$ cat src/rtl/serial_pkg.sv
// rtl/serial_pkg.sv - shared types and helpers for the serial frame transmitter
// Contents: frame state enum, parity-mode constants, frame length helper.
package serial_pkg;

    typedef enum logic [2:0] {
        ST_IDLE,
        ST_START,
        ST_DATA,
        ST_PARITY,
        ST_STOP
    } state_t;

    localparam int PAR_NONE = 0;
    localparam int PAR_EVEN = 1;
    localparam int PAR_ODD  = 2;

    // Total clk cycles from the first start-bit cycle to the last stop-bit cycle.
    function automatic int frame_len(input int clks_per_bit, input int data_w,
                                     input int parity, input int stop_bits);
        return clks_per_bit * (1 + data_w + ((parity != PAR_NONE) ? 1 : 0) + stop_bits);
    endfunction

endpackage

$ cat src/rtl/serial_frame_tx_baud.sv
// rtl/serial_frame_tx_baud.sv - bit-period counter producing a wrap tick
// Ports: clk, reset (sync, active-high), enable (count while high, held at 0
// while low), tick (high on the cycle the counter wraps).
module baud_tick_counter #(
    parameter int CLKS_PER_BIT = 4
) (
    input  logic clk,
    input  logic reset,
    input  logic enable,
    output logic tick
);

    localparam int CW = (CLKS_PER_BIT > 1) ? $clog2(CLKS_PER_BIT) : 1;
    localparam logic [CW-1:0] LAST = CW'(CLKS_PER_BIT - 1);

    logic [CW-1:0] cnt;

    always_ff @(posedge clk) begin
        if (reset || !enable) begin
            cnt <= '0;
        end else if (cnt == LAST) begin
            cnt <= '0;
        end else begin
            cnt <= cnt + CW'(1);
        end
    end

    assign tick = enable && (cnt == LAST);

endmodule

$ cat src/rtl/serial_frame_tx.sv
// rtl/serial_frame_tx.sv - parametrised parallel-in/serial-out frame transmitter
// Ports: clk, reset (sync, active-high); in_data/in_valid/in_ready word
// handshake; tx_out registered idle-high serial line; busy high for the whole
// frame; frame_done one-cycle pulse on the last stop-bit cycle.
module serial_frame_tx
    import serial_pkg::*;
#(
    parameter int DATA_W       = 8,
    parameter int CLKS_PER_BIT = 4,
    parameter int PARITY       = 0,
    parameter int STOP_BITS    = 1,
    parameter int MSB_FIRST    = 0
) (
    input  logic              clk,
    input  logic              reset,
    input  logic [DATA_W-1:0] in_data,
    input  logic              in_valid,
    output logic              in_ready,
    output logic              tx_out,
    output logic              busy,
    output logic              frame_done
);

    localparam int FRAME_L = frame_len(CLKS_PER_BIT, DATA_W, PARITY, STOP_BITS);
    localparam int BW      = (DATA_W > 1) ? $clog2(DATA_W) : 1;
    localparam int RW      = $clog2(FRAME_L + 1);
    localparam logic [BW-1:0] LAST_BIT = BW'(DATA_W - 1);

    if (DATA_W < 1 || DATA_W > 16) begin : g_bad_data_w
        $error("serial_frame_tx: DATA_W must be 1..16");
    end
    if (PARITY < 0 || PARITY > 2) begin : g_bad_parity
        $error("serial_frame_tx: PARITY must be 0, 1 or 2");
    end
    if (STOP_BITS != 1 && STOP_BITS != 2) begin : g_bad_stop
        $error("serial_frame_tx: STOP_BITS must be 1 or 2");
    end
    if (CLKS_PER_BIT < 1) begin : g_bad_cpb
        $error("serial_frame_tx: CLKS_PER_BIT must be >= 1");
    end

    state_t            state;
    logic [DATA_W-1:0] shreg;
    logic [DATA_W-1:0] shreg_next;
    logic [DATA_W:0]   shreg_ext;
    logic              next_bit;
    logic              par_bit;
    logic [BW-1:0]     bit_cnt;
    logic              stop_cnt;
    logic [RW-1:0]     remain;
    logic              tick;

    assign in_ready = (state == ST_IDLE);

    baud_tick_counter #(
        .CLKS_PER_BIT(CLKS_PER_BIT)
    ) u_baud (
        .clk   (clk),
        .reset (reset),
        .enable(state != ST_IDLE),
        .tick  (tick)
    );

    // Next bit to put on the line and the register after removing it; the
    // vacated position is refilled with 1 so an emptied register reads all-ones.
    always_comb begin
        if (MSB_FIRST != 0) begin
            next_bit   = shreg[DATA_W-1];
            shreg_ext  = {shreg, 1'b1};
            shreg_next = shreg_ext[DATA_W-1:0];
        end else begin
            next_bit   = shreg[0];
            shreg_ext  = {1'b1, shreg};
            shreg_next = shreg_ext[DATA_W:1];
        end
    end

    always_ff @(posedge clk) begin
        if (reset) begin
            state      <= ST_IDLE;
            tx_out     <= 1'b1;
            busy       <= 1'b0;
            frame_done <= 1'b0;
            shreg      <= '0;
            par_bit    <= 1'b0;
            bit_cnt    <= '0;
            stop_cnt   <= 1'b0;
            remain     <= '0;
        end else begin
            // remain counts down the cycles left in the frame so frame_done can
            // be registered one cycle ahead of the final stop-bit cycle, which
            // the baud tick alone cannot announce early when CLKS_PER_BIT is 1.
            frame_done <= (remain == RW'(1));
            if (remain != '0) begin
                remain <= remain - RW'(1);
            end

            case (state)
                ST_IDLE: begin
                    if (in_valid) begin
                        state    <= ST_START;
                        tx_out   <= 1'b0;
                        busy     <= 1'b1;
                        shreg    <= in_data;
                        par_bit  <= (PARITY == PAR_ODD) ? ~^in_data : ^in_data;
                        bit_cnt  <= '0;
                        stop_cnt <= 1'b0;
                        remain   <= RW'(FRAME_L - 1);
                    end
                end
                ST_START: begin
                    if (tick) begin
                        state  <= ST_DATA;
                        tx_out <= next_bit;
                        shreg  <= shreg_next;
                    end
                end
                ST_DATA: begin
                    if (tick) begin
                        if (bit_cnt == LAST_BIT) begin
                            if (PARITY != PAR_NONE) begin
                                state  <= ST_PARITY;
                                tx_out <= par_bit;
                            end else begin
                                state  <= ST_STOP;
                                tx_out <= 1'b1;
                            end
                        end else begin
                            bit_cnt <= bit_cnt + BW'(1);
                            tx_out  <= next_bit;
                            shreg   <= shreg_next;
                        end
                    end
                end
                ST_PARITY: begin
                    if (tick) begin
                        state  <= ST_STOP;
                        tx_out <= 1'b1;
                    end
                end
                ST_STOP: begin
                    if (tick) begin
                        if (stop_cnt == 1'(STOP_BITS - 1)) begin
                            state <= ST_IDLE;
                            busy  <= 1'b0;
                        end else begin
                            stop_cnt <= 1'b1;
                        end
                    end
                end
                default: state <= ST_IDLE;
            endcase
        end
    end

endmodule

$ cat config.mk
export PLATFORM = ihp-sg13g2
export DESIGN_NAME = serial_frame_tx
export DESIGN_NICKNAME = d
export VERILOG_FILES = /design/src/rtl/serial_pkg.sv /design/src/rtl/serial_frame_tx_baud.sv /design/src/rtl/serial_frame_tx.sv
export SDC_FILE = /design/constraint.sdc
export NUM_CORES = 1
export LEC_CHECK = 0
export BUFFER_PORTS_ARGS = -buffer_cell sg13g2_buf_2
export CAP_MARGIN = 10
export CORE_ASPECT_RATIO = 0.9
export CORE_MARGIN = 17
export CORE_UTILIZATION = 25
export CTS_BUF_LIST = sg13g2_buf_16
export DETAILED_ROUTE_END_ITERATION = 8
export HOLD_SLACK_MARGIN = 0.02
export PLACE_DENSITY_LB_ADDON = 0.3
export SLEW_MARGIN = 20
export SYNTH_ARGS = -nofsm -noshare
export SYNTH_HDL_FRONTEND = slang
export SYNTH_HIERARCHICAL = 1
export SYNTH_SLANG_ARGS = --single-unit
$ cat constraint.sdc
create_clock -name clk -period 1.8 [get_ports clk]
set_input_delay 0.36 -clock clk [delete_from_list [all_inputs] [get_ports clk]]
set_output_delay 0.36 -clock clk [all_outputs]
set_load 0.1 [all_outputs]
==> Yosys cells after proc, flatten, opt, wreduce, memory -nomap -nowiden <==
Cells that the tools add are included.
{ "word_totals": {"register_bits": 26, "latch_bits": 0, "ram_bits": 0, "romBits": 0, "inputBits": 11, "out_inout_bits": 4, "n_memories": 0} }
{ "op_classes": {"addsub": 3, "multipliers": 0, "div_mod_pow": 0, "n_lt_le_gt_ge": 0, "n_eq_ne": 15, "n_shift": 0, "muxes": 33, "n_bitwise": 0, "n_reduce_logical": 17} }
{ "ops": {"columns": ["cell", "n"], "rows": [
  ["$mux 8", 4],
  ["$mux 3", 10],
  ["$pmux 8 s3", 1],
  ["$mux 6", 3],
  ["$ne 2x2->1 const B", 8],
  ["$pmux 3 s5", 1],
  ["$mux 1", 10],
  ["$reduce_and 5->1", 2],
  ["$reduce_and 4->1", 2],
  ["$reduce_and 7->1", 1],
  ["$eq 3x2->1 const B", 2],
  ["$eq 3x3->1 const B", 2],
  ["$eq 6x1->1 const B", 1],
  ["$pmux 3 s2", 1],
  ["$reduce_bool 3->1", 2],
  ["$reduce_bool 6->1", 1],
  ["$sub 6x1->6 const B", 1],
  ["$pmux 1 s2", 2],
  ["$pmux 1 s4", 1],
  ["$reduce_bool 2->1", 2],
  ["$reduce_bool 4->1", 1],
  ["$add 3x1->3 const B", 1],
  ["$eq 3x1->1 const B", 1],
  ["$logic_not 3->1", 1],
  ["other kinds (7)", 7]
]} }

==> Longest topological paths before layout <==
Gate-level depths: netlist (run 1).
{ "depth": {"ltp_word": 4, "depth_mapped": 8, "depth_no_buf": 7} }

==> Cells and area by module <==
Netlist (run 1), hierarchy kept.
{ "by_module_without_submodules": {"columns": ["mod", "n_inst", "cells_per_inst", "area_each_um2", "seq_area_each_um2"], "rows": [
  ["serial_frame_tx", 1, 147, 2385.6, 1126.7],
  ["baud_tick_counter", 1, 8, 156.0, 98.0]
]} }

==> Worst setup path after synthesis (run 1) <==
Ideal clock, no wire load.
{ "synth_path": {"path_type": "flip-flop to flip-flop", "startpoint": "reg state[1]", "endpoint": "reg shreg[0]", "t_arrival_ps": 1043, "setup_slack_ps": 619, "path_stages_with_launch": 9, "path_buffers": 1, "synth_period_minus_slack_ps": 1181, "path_cell_list": "dfrbpq_1 buf_8 inv_1 nand2_1 and3_1 mux2_1 and2_1 nor2_2 a221oi_1"} }
{ "synth_via": {"elab_chain_len": 4, "elab_cells_between_ends": 12, "classes_between": "eq/ne (6); mux (1); reduce/logical (5)"} }
{ "synth_lines": {"columns": ["element", "line", "rtl"], "rows": [
  ["from (decl)", "serial_frame_tx.sv:42", "state_t state;"],
  ["from (signal assigned)", "serial_frame_tx.sv:80", "state <= ST_IDLE;"],
  ["from (signal assigned)", "serial_frame_tx.sv:101", "state <= ST_START;"],
  ["from (signal assigned)", "serial_frame_tx.sv:113", "state <= ST_DATA;"],
  ["$reduce_bool 3->1 (*)", "serial_frame_tx.sv:60", ".enable(state != ST_IDLE),"],
  ["$logic_and 1x1->1 (*)", "serial_frame_tx_baud.sv:28", "assign tick = enable && (cnt == LAST);"],
  ["net tick", "serial_frame_tx.sv:51", "logic tick;"],
  ["$ne 2x2->1 (no line)", null, null],
  ["$reduce_and 5->1 (no line) (*)", null, null],
  ["to (signal assigned)", "serial_frame_tx.sv:104", "shreg <= in_data;"],
  ["to (signal assigned)", "serial_frame_tx.sv:115", "shreg <= shreg_next;"],
  ["to (signal assigned)", "serial_frame_tx.sv:131", "shreg <= shreg_next;"],
  ["to (decl)", "serial_frame_tx.sv:43", "logic [DATA_W-1:0] shreg;"]
]} }
The timed path passes the listed nets; every way through them passes the cells marked *.
A chain may end at the register's enable or synchronous reset.

==> Final worst setup path (run 1) <==
{ "layout_path": {"startpoint": "reg state[2]", "endpoint": "reg shreg[3]"} }
The elaborated chain is that of the path after synthesis.

==> flow_summary.yaml, run 1 <==
setup_path:
  reg2reg_depth: 7
  cp-startpoint: "state[2]"
  end_kind: "flip-flop"
  worst-setup-path-type: "reg2reg"
  critical_path.max_fanout: 8
  arrival_ps: 1430
  reg2reg_to: "shreg[3]"
  required_ps: 1810
  timing.rr.start: "state[2]"
  crit_path_end: "shreg[3]"
  cp-start-kind: "flip-flop"
  r2r_slack_ps: 380
sta:
  fin_crit_ps: 1420
  fin_crit_sh_pct: 78.8
  hold_viol: 0
  drv_fanout: 0
  rsz0062_at_grt: "no"
  max_clock_freq_mhz: 705
  worst_pin_slew_ps: 258
  finClkSkew_ps: 1.66
  worst_slew_margin_rel_pct: 89.7
  fin_setup_tns_ps: 0
  slew_violations: 0
  holdWs_ps: 277
  finalSetupViolCount: 0
drt:
  wl_metal4_um: 20
  dr_wl_metal3_um: 1770
  routed.top_layer: "Metal4"
  metal2_length_um: 2220
  wirelength_um: 4010
  vias: 1136
  vias_per_cell: 5.77
  route.detailed.wl_per_inst_um: 20.4
  first_pass_iters: 4
  first_iter_violations: 59
  ant_nets: 0
  drc: 0
synthesis:
  synth_xor_area_share_pct: 1.71
  synth_compound_area_share_pct: 16.5
  synth.largest_area_cell: "dfrbpq_1"
  synthTopCellsByArea: "dfrbpq_1, a221oi_1, a21oi_1, nand2_1, a22oi_1"
  yosys_register_bits: 25
  synth_area_sq_um: 2540
  synth_simple_gate_area_share_pct: 22.9
  syn_inst: 155
  avgSynthCellArea_sq_um: 16.4
  yosys_warnings: 4
  synth_cell_types: 33
  synth_comb_area_leader: "simple AND/OR/NAND/NOR gates"
  seq_area_frac_synth_pct: 48.2
  synthMuxAreaShare_pct: 1.43
  yosysTopAreaCellShare_pct: 48.2
placed_design:
  placed_area_sq_um: 2730
  numPortBuffers: 14
  dpl.hpwl_um: 3100
  place.gp.congestion: 0.452
clocking:
  cts_max_level: 2
  cts_root_buf: "buf_16"
  cts.path.max_buffers: 2
  cts_tree: "done"
  cts_num_sinks: 25
  worstSkewPairLatency_ps: 130
  cts_resized: 0
  hold_buffers: 0
  clk_pin_slew_ps: 20
  postCtsSetupBuffers: 0
  cts_inserted_buffers: 5
finish:
  drive_gt1_share_pct: 13.2
  n_antenna_cell: 0
  syn_to_final_growth_pct: 17.1
  postLayoutCellArea_sq_um: 2980
  fillers: 670
  nets: 207
  postLayoutCoreUtil_pct: 31.1
  final_cell_mix: "dfrbpq_1, tiehi, inv_1, buf_2, nand2_1"
floorplanning:
  taps: 0
  io_pins: 15
  initial_utilization_pct: 26.5
  die_area_sq_um: 18200
  core_sq_um: 9580
  die_y_um: 130
  row_count: 24
  die_x_um: 140
power:
  total_power_w: 0.00154
  vdd_drop_max_v: 0.00169
  power_leakage_nw: 419
  p_per_area_nw_per_um2: 518
global_route:
  grt_pass1_vias: 1176
  grt_max_degree: 9
  grt_pass1_wl_um: 6630
  grt-ovfl-total: 0
  track_usage_pct: 3.17
  antenna_found_initial: 0
job:
  max-cap-violations: 0
hold_path:
  hp-start: "u_baud/cnt[0]"
  hp-class: "reg2reg"
outcome:
  run_status: "completed"
-- synth_stat cells --
library cell / instances
dfrbpq_1: 25
inv_1: 15
nand2_1: 12
a21oi_1: 10
a221oi_1: 10
a22oi_1: 8
nor3_1: 8
o21ai_1: 8
nor2_1: 7
nand3_1: 5
nand2b_1: 4
nor2_2: 4
buf_1: 3
nor4_1: 3
or2_1: 3
or3_1: 3
a21o_1: 2
and2_1: 2
and3_1: 2
buf_8: 2
mux2_1: 2
nand2_2: 2
nand4_1: 2
nor2b_1: 2
tiehi: 2
xnor2_1: 2
buf_16: 1
buf_2: 1
buf_4: 1
nand3b_1: 1
nor3_2: 1
or4_1: 1
xor2_1: 1
-- power breakdown --
part / internal (W) / switching, W / total, W
Combinational: 0.0000521 / 0.0000914 / 0.000143
Sequential: 0.000799 / 0.0000190 / 0.000818
Clock: 0.000410 / 0.000171 / 0.000581
Total: 0.00126 / 0.000281 / 0.00154
-- layer usage --
layer   vias to the layer above  track usage, %
Metal4                        0               0
Metal2                      501            7.88
Metal5                        -               0
Metal1                      628               -
Metal3                        7            5.07
-- worst min-delay path by stage --
stage                    endpoint  slack [ps]  depth (start not counted)
detailed placement  u_baud/cnt[0]         280                          1
finish              u_baud/cnt[0]         280                          1
global placement    u_baud/cnt[0]         270                          1
CTS                 u_baud/cnt[0]         280                          1
floorplan           u_baud/cnt[0]         250                          1
global route        u_baud/cnt[0]         300                          1
-- cell type report --
cell class / count / area, sq um / area share (%)
Multi-Input combinational cell: 105 / 1080 / 36.4
Inverter: 15 / 81.6 / 2.74
Tie cell: 25 / 181 / 6.09
Clock inverter: 3 / 16.3 / 0.548
Clock buffer: 5 / 227 / 7.62
Timing Repair Buffer: 19 / 163 / 5.48
Sequential cell: 25 / 1220 / 41.1
-- per-stage QoR --
step,worst slack (ps),std cells
6_report,382,197
5_1_grt,282,197
4_1_cts,403,197
3_5_place_dp,407,189
3_3_place_gp,425,189
2_1_floorplan,619,178
-- flip-flops by register name, summed over array words and instances, names as in the netlist --
register and flops:
bit_cnt 3, state 3, u_baud/cnt 2, frame_done 1, tx_out 1, busy 1
remain 6, shreg 8
-- kinds of logic after synthesis --
kind of cell,count (synthesis)
buf+inv,23
mux,2
xor+xnor,3
flops,25
other cells,2
compound gates,38
simple gates,62
-- critical path, stage by stage (launching register included) --
cell	delay (ps)
dfrbpq_1	270
nor2_2	100
nand2_1	70
and3_1	230
nand4_1	190
buf_1	190
a221oi_1	170
nor3_1	60
Power figures use the tool's default switching activity.
==> run 2: changes to the inputs <==
--- a/config.mk
+++ b/config.mk
@@ -5,6 +5,7 @@
 export SDC_FILE = /design/constraint.sdc
 export NUM_CORES = 1
 export LEC_CHECK = 0
+export ABC_AREA = 1
 export BUFFER_PORTS_ARGS = -buffer_cell sg13g2_buf_2
 export CAP_MARGIN = 10
 export CORE_ASPECT_RATIO = 0.9
==> constraint.sdc (replaced) <==
create_clock -name clk -period 1.2 [get_ports clk]
set_input_delay 0.24 -clock clk [delete_from_list [all_inputs] [get_ports clk]]
set_output_delay 0.24 -clock clk [all_outputs]
set_load 0.1 [all_outputs]
==> run 2 against run 1 <==
Sequential cell count did not move. Register-to-register slack worse by 330 ps. Combinational power grew to 13 times the previous value. Final cell count up 20%. Critical endpoint is now state[1]. Final area up 10%. Non-clock buffer count up 10. Worst setup slack got worse by 330 ps.
==> flow_summary.yaml, run 2 <==
sta:
  slew_violations: 0
  holdWs_ps: 280
  worst_slew_margin_rel_pct: 91.3
  finClkSkew_ps: 1.58
  finalSetupViolCount: 0
  worst_pin_slew_ps: 219
  drv_fanout: 0
  max_clock_freq_mhz: 874
  fin_crit_ps: 1140
  fin_crit_sh_pct: 95.4
  fin_setup_tns_ps: 0
  hold_viol: 0
placed_design:
  numPortBuffers: 14
  dp.cells: 223
  dpl.hpwl_um: 3000
  place.gp.congestion: 0.459
setup_path:
  r2r_slack_ps: 60
  worstPathBufferInverterCount: 4
  critPathSlowestCell: "dfrbpq_2"
  worst-setup-path-type: "reg2reg"
  cpLargestDelayFamily: "simple AND/OR/NAND/NOR gates"
  crit_chain: "nor2_2 > inv_2 > nor2_2 > inv_2 > and3_2 > inv_4 > nand3_1 > nand3_1 > buf_4 > nor2_2 > nor2_2 > nor3_2"
  critical_path.most_common_cell: "nor2_2"
  cp-start-kind: "flip-flop"
  critPathMaxStageDelay_ps: 200
  end_kind: "flip-flop"
  required_ps: 1210
  critical_path.max_fanout: 5
  arrival_ps: 1150
power:
  combPwrFrac_pct: 41.7
  total_power_w: 0.00434
  power.clock.fraction_pct: 19.8
  p_switching_w: 0.00139
  p_seq_share_pct: 38.5
  p_sw_share_pct: 32.0
  power_leakage_nw: 443
  p_int_w: 0.00295
  p_per_area_nw_per_um2: 1320
  vdd_drop_max_v: 0.0104
job:
  max-cap-violations: 0
synthesis:
  synth_compound_area_share_pct: 8.00
  synth_commonest_cells: "nand2_1, dfrbpq_1, nor2b_1"
  syn_inst: 180
  synth_simple_gate_area_share_pct: 36.9
  synth_area_sq_um: 2630
  yosys_warnings: 4
  yosysTopAreaCellShare_pct: 46.6
  avgSynthCellArea_sq_um: 14.6
  synthTopCellsByArea: "dfrbpq_1, nand2_1, nor2b_1, a21oi_1, nand2b_2"
  synth_comb_area_leader: "simple AND/OR/NAND/NOR gates"
  synth_most_common_cell: "nand2_1"
  seq_area_frac_synth_pct: 46.6
  synth_cell_types: 27
  synth_xor_area_share_pct: 0.552
  synthFlopType: "dfrbpq_1"
  yosys_register_bits: 25
  synthMuxAreaShare_pct: 0
  synth.largest_area_cell: "dfrbpq_1"
global_route:
  grt_pass1_vias: 1180
  grt_pass1_wl_um: 6570
  track_usage_pct: 2.98
  grt-ovfl-total: 0
  antenna_found_initial: 0
  grt_max_degree: 9
finish:
  instances_no_fill: 236
  final_common_cell: "nand2_1"
  largest_register_ffs: 8
  final_cell_mix: "nand2_1, tiehi, dfrbpq_1, nor2b_1, a21oi_1"
  fillers: 691
  regMostFlops: "shreg"
  syn_to_final_growth_pct: 24.8
  drive_gt1_share_pct: 23.7
  n_antenna_cell: 0
  nets: 246
  reg.largest.list: "shreg (8), remain (6)"
drt:
  drc: 0
  route.detailed.wl_per_inst_um: 16.3
  wirelength_um: 3850
  first_pass_iters: 2
  first_iter_violations: 62
  vias: 1166
  ant_nets: 0
  vias_per_cell: 4.94
floorplanning:
  die_x_um: 142
  die_y_um: 131
  taps: 0
  initial_utilization_pct: 25.9
  row_count: 25
  io_pins: 15
  core_sq_um: 10200
  die_area_sq_um: 18700
clocking:
  cts.path.max_buffers: 2
  cts_num_sinks: 25
  cts_root_buf: "buf_16"
  clk_pin_slew_ps: 20
  cts_inserted_buffers: 5
  cts_tree: "done"
  worstSkewPairLatency_ps: 130
  hold_buffers: 0
  cts_max_level: 2
hold_path:
  hp-class: "reg2reg"
outcome:
  run_status: "completed"
==> run 2: cell types whose count changed after synthesis, sizes merged, moves of 6 or more <==
cell / change
a221oi: -10
a21oi: +7
nor2b: +17
nand2: +25
a22oi: -7
nor2: +6
==> run 2: layout make-up <==
class | count | area [sq um] | area share [%]
multi-input cells | 132 | 1220 | 37.3
tie cells | 25 | 181 | 5.53
repair buffers | 29 | 290 | 8.85
clock buffers | 5 | 227 | 6.91
clock inverters | 3 | 16.3 | 0.498
flip-flops and latches | 25 | 1230 | 37.4
inverters | 17 | 114 | 3.48
==> run 2: cells by family after synthesis <==
logic type / after synthesis
simple gates: 108
flops: 25
xor+xnor: 1
other cells: 2
buf+inv: 21
compound gates: 23
==> run 2: metrics by stage <==
step / setup slack, ps / area (sq um) / util, %
floorplan: -262 / 2810 / -
global placement: 65.6 / 2950 / 29.0
detailed placement: 35.8 / 2950 / 29.0
CTS: 31.8 / 3190 / 31.4
global route: -19.7 / 3280 / 32.3
finish: 55.4 / 3280 / 32.3
==> run 2: per-layer routing <==
| layer | GRT usage, % | up-vias | wire length [um] |
|---|---|---|---|
| Metal1 | - | 684 | - |
| Metal2 | 7.36 | 482 | 2240 |
| Metal3 | 4.79 | 0 | 1610 |
| Metal4 | 0 | 0 | 0 |
| Metal5 | 0 | - | 0 |
==> run 2: repair_timing <==
item | 4_1_cts | 5_1_grt
endpoints found under the setup margin | 0 | 13
gates resized for setup | 0 | 9
setup buffers | 0 | 5
==> run 2: worst reg2reg max path: stages, from the launching register on <==
cell and delay, ps:
dfrbpq_2 200, nor2_2 50, inv_2 40, nor2_2 40, inv_2 30, and3_2 150, inv_4 40, nand3_1 60
nand3_1 100, buf_4 100, nor2_2 90, nor2_2 50, nor3_2 80
==> run 2: final timing paths <==
check	from	depth (start not counted)	to
min	u_baud/cnt[0]	1	u_baud/cnt[0]
max	state[0]	12	state[1]
max reg2reg	state[0]	12	state[1]
min reg2reg	u_baud/cnt[0]	1	u_baud/cnt[0]
==> run 2: power by group through the flow <==
stage          sequential (W)  combinational [W]  clock, W
2_1_floorplan         0.00177            0.00130         0
3_3_place_gp          0.00168            0.00167         0
3_5_place_dp          0.00168            0.00166         0
4_1_cts               0.00168            0.00166  0.000886
5_1_grt               0.00170            0.00201  0.000917
6_report              0.00167            0.00181  0.000862
==> run 3: changes to the inputs <==
==> constraint.sdc (replaced) <==
create_clock -name clk -period 1 [get_ports clk]
set_input_delay 0.2 -clock clk [delete_from_list [all_inputs] [get_ports clk]]
set_output_delay 0.2 -clock clk [all_outputs]
set_load 0.1 [all_outputs]
==> run 3 against run 2 <==
The flow now finishes with violations (negative setup slack). Worst hold slack worse by 51 ps. Via count up 6.9%. Global-route usage up 0.42 points. Die area unchanged. Power up 23%. Clock power up 23%. Final area up 4.5%. Maximum frequency up 3.2%. Clock skew up 0.53 ps. Routed wire length up 11%. Sequential share of layout area down 1.6 points.
==> flow_summary.yaml, run 3 (synthesis gave the netlist of run 2 again) <==
outcome:
  run_status: "complete, but fails checks"
  violations: "negative setup slack"
finish:
  largest_register_ffs: 8
  n_antenna_cell: 0
  drive_gt1_share_pct: 23.4
  reg.largest.list: "shreg (8), remain (6)"
  final_common_cell: "nand2_1"
  postLayoutCoreUtil_pct: 33.8
  final_cell_mix: "nand2_1, buf_1, tiehi, dfrbpq_1, buf_2"
  regMostFlops: "shreg"
  syn_to_final_growth_pct: 30.4
  nets: 266
  instances_no_fill: 256
drt:
  route.detailed.wl_per_inst_um: 16.6
  dr_wl_metal3_um: 1760
  wirelength_um: 4260
  first_iter_violations: 44
  metal2_length_um: 2490
  vias: 1246
  drc: 0
  wl_metal4_um: 8
  ant_nets: 0
  vias_per_cell: 4.87
  first_pass_iters: 4
setup_path:
  required_ps: 1000
  critical_path.max_fanout: 5
  worst-setup-path-type: "reg2reg"
  end_kind: "flip-flop"
  reg2reg_depth: 11
  cp-start-kind: "flip-flop"
  arrival_ps: 1110
global_route:
  track_usage_pct: 3.39
  grt_max_degree: 9
  grt_pass1_wl_um: 6930
  grt-ovfl-total: 0
  antenna_found_initial: 0
  grt_pass1_vias: 1275
sta:
  hold_viol: 0
  worst_slew_margin_rel_pct: 90.5
  fin_setup_tns_ps: -940
  slew_violations: 0
  fin_crit_sh_pct: 111
  drv_fanout: 0
  setup_slack_ps: -109
  holdWs_ps: 230
  max_clock_freq_mhz: 901
  rsz0062_at_grt: "yes"
  worst_pin_slew_ps: 239
  finalSetupViolCount: 14
  finClkSkew_ps: 2.11
  fin_crit_ps: 1110
job:
  max-cap-violations: 0
placed_design:
  numPortBuffers: 14
  place.gp.congestion: 0.459
  dp.cells: 244
  dpl.hpwl_um: 3280
clocking:
  worstSkewPairLatency_ps: 140
  cts_tree: "done"
  cts_max_level: 2
  cts.path.max_buffers: 2
  cts_root_buf: "buf_16"
  hold_buffers: 0
  cts_inserted_buffers: 5
  clk_pin_slew_ps: 20
  cts_num_sinks: 25
power:
  p_seq_share_pct: 37.4
  p_int_w: 0.00361
  combPwrFrac_pct: 42.7
  p_switching_w: 0.00172
  power.clock.fraction_pct: 19.9
  vdd_drop_max_v: 0.0107
  p_sw_share_pct: 32.2
  p_per_area_nw_per_um2: 1550
  power_leakage_nw: 435
hold_path:
  min_path_cells: 2
  hp-class: "in2reg"
floorplanning:
  die_x_um: 142
  die_area_sq_um: 18700
  core_sq_um: 10200
  die_y_um: 131
  io_pins: 15
  initial_utilization_pct: 25.9
  taps: 0
  row_count: 25
[run 3: cell types whose count changed in the layout (fill, tap and decap cells not counted), sizes merged]
cell | before | now
buf | 34 | 54
[run 3: worst paths after layout]
kind,from,end,slack (ps)
setup / recovery,state[0],state[1],-110
hold / removal,reset,remain[1],230
setup reg to reg,state[0],state[1],-110
hold reg to reg,bit_cnt[2],bit_cnt[2],290
[run 3: area by class of cell]
class	instances	area (sq um)
Inverter	17	114
Timing Repair Buffer	49	435
Multi-Input combinational cell	132	1230
Tie cell	25	181
Clock inverter	3	16.3
Sequential cell	25	1230
Fill cell	686	6730
Clock buffer	5	227
[run 3: repair_timing]
action | 4_1_cts | 5_1_grt
setup buffers | 0 | 4
endpoints found under the setup margin | 16 | 17
gates resized for setup | 5 | 4
cloned | 0 | 0
pin swaps | 2 | 1
[run 3: worst max-delay path, stage by stage (launching register included)]
cell and delay, ps:
dfrbpq_2 180, nor2_2 80, inv_2 40, nor2_2 70, inv_2 30, and3_2 100
inv_4 40, nand3_1 120, nand3_1 70, buf_4 110, nor3_1 40, nor3_1 90
[run 3: per-stage QoR]
stage | total power, W | worst slack [ps] | instance area, sq um
global route | 0.00567 | -189 | 3430
floorplan | 0.00369 | -462 | 2810
detailed placement | 0.00417 | -122 | 3110
finish | 0.00532 | -109 | 3430
CTS | 0.00526 | -95.2 | 3370
global placement | 0.00417 | -69.8 | 3110
[run 3: routing by layer]
metal	vias to the layer above	track usage, %	share of wire (%)
Metal3	4	5.22	41
Metal2	513	8.70	58
Metal5	-	0	0
Metal1	729	-	-
Metal4	0	0	0.19
[run 3: power by group through the flow]
stage / clock network, W / registers [W] / logic, W
floorplan: 0 / 0.00212 / 0.00156
global placement: 0 / 0.00201 / 0.00216
detailed placement: 0 / 0.00201 / 0.00216
CTS: 0.00108 / 0.00200 / 0.00219
global route: 0.00112 / 0.00203 / 0.00252
finish: 0.00106 / 0.00199 / 0.00227
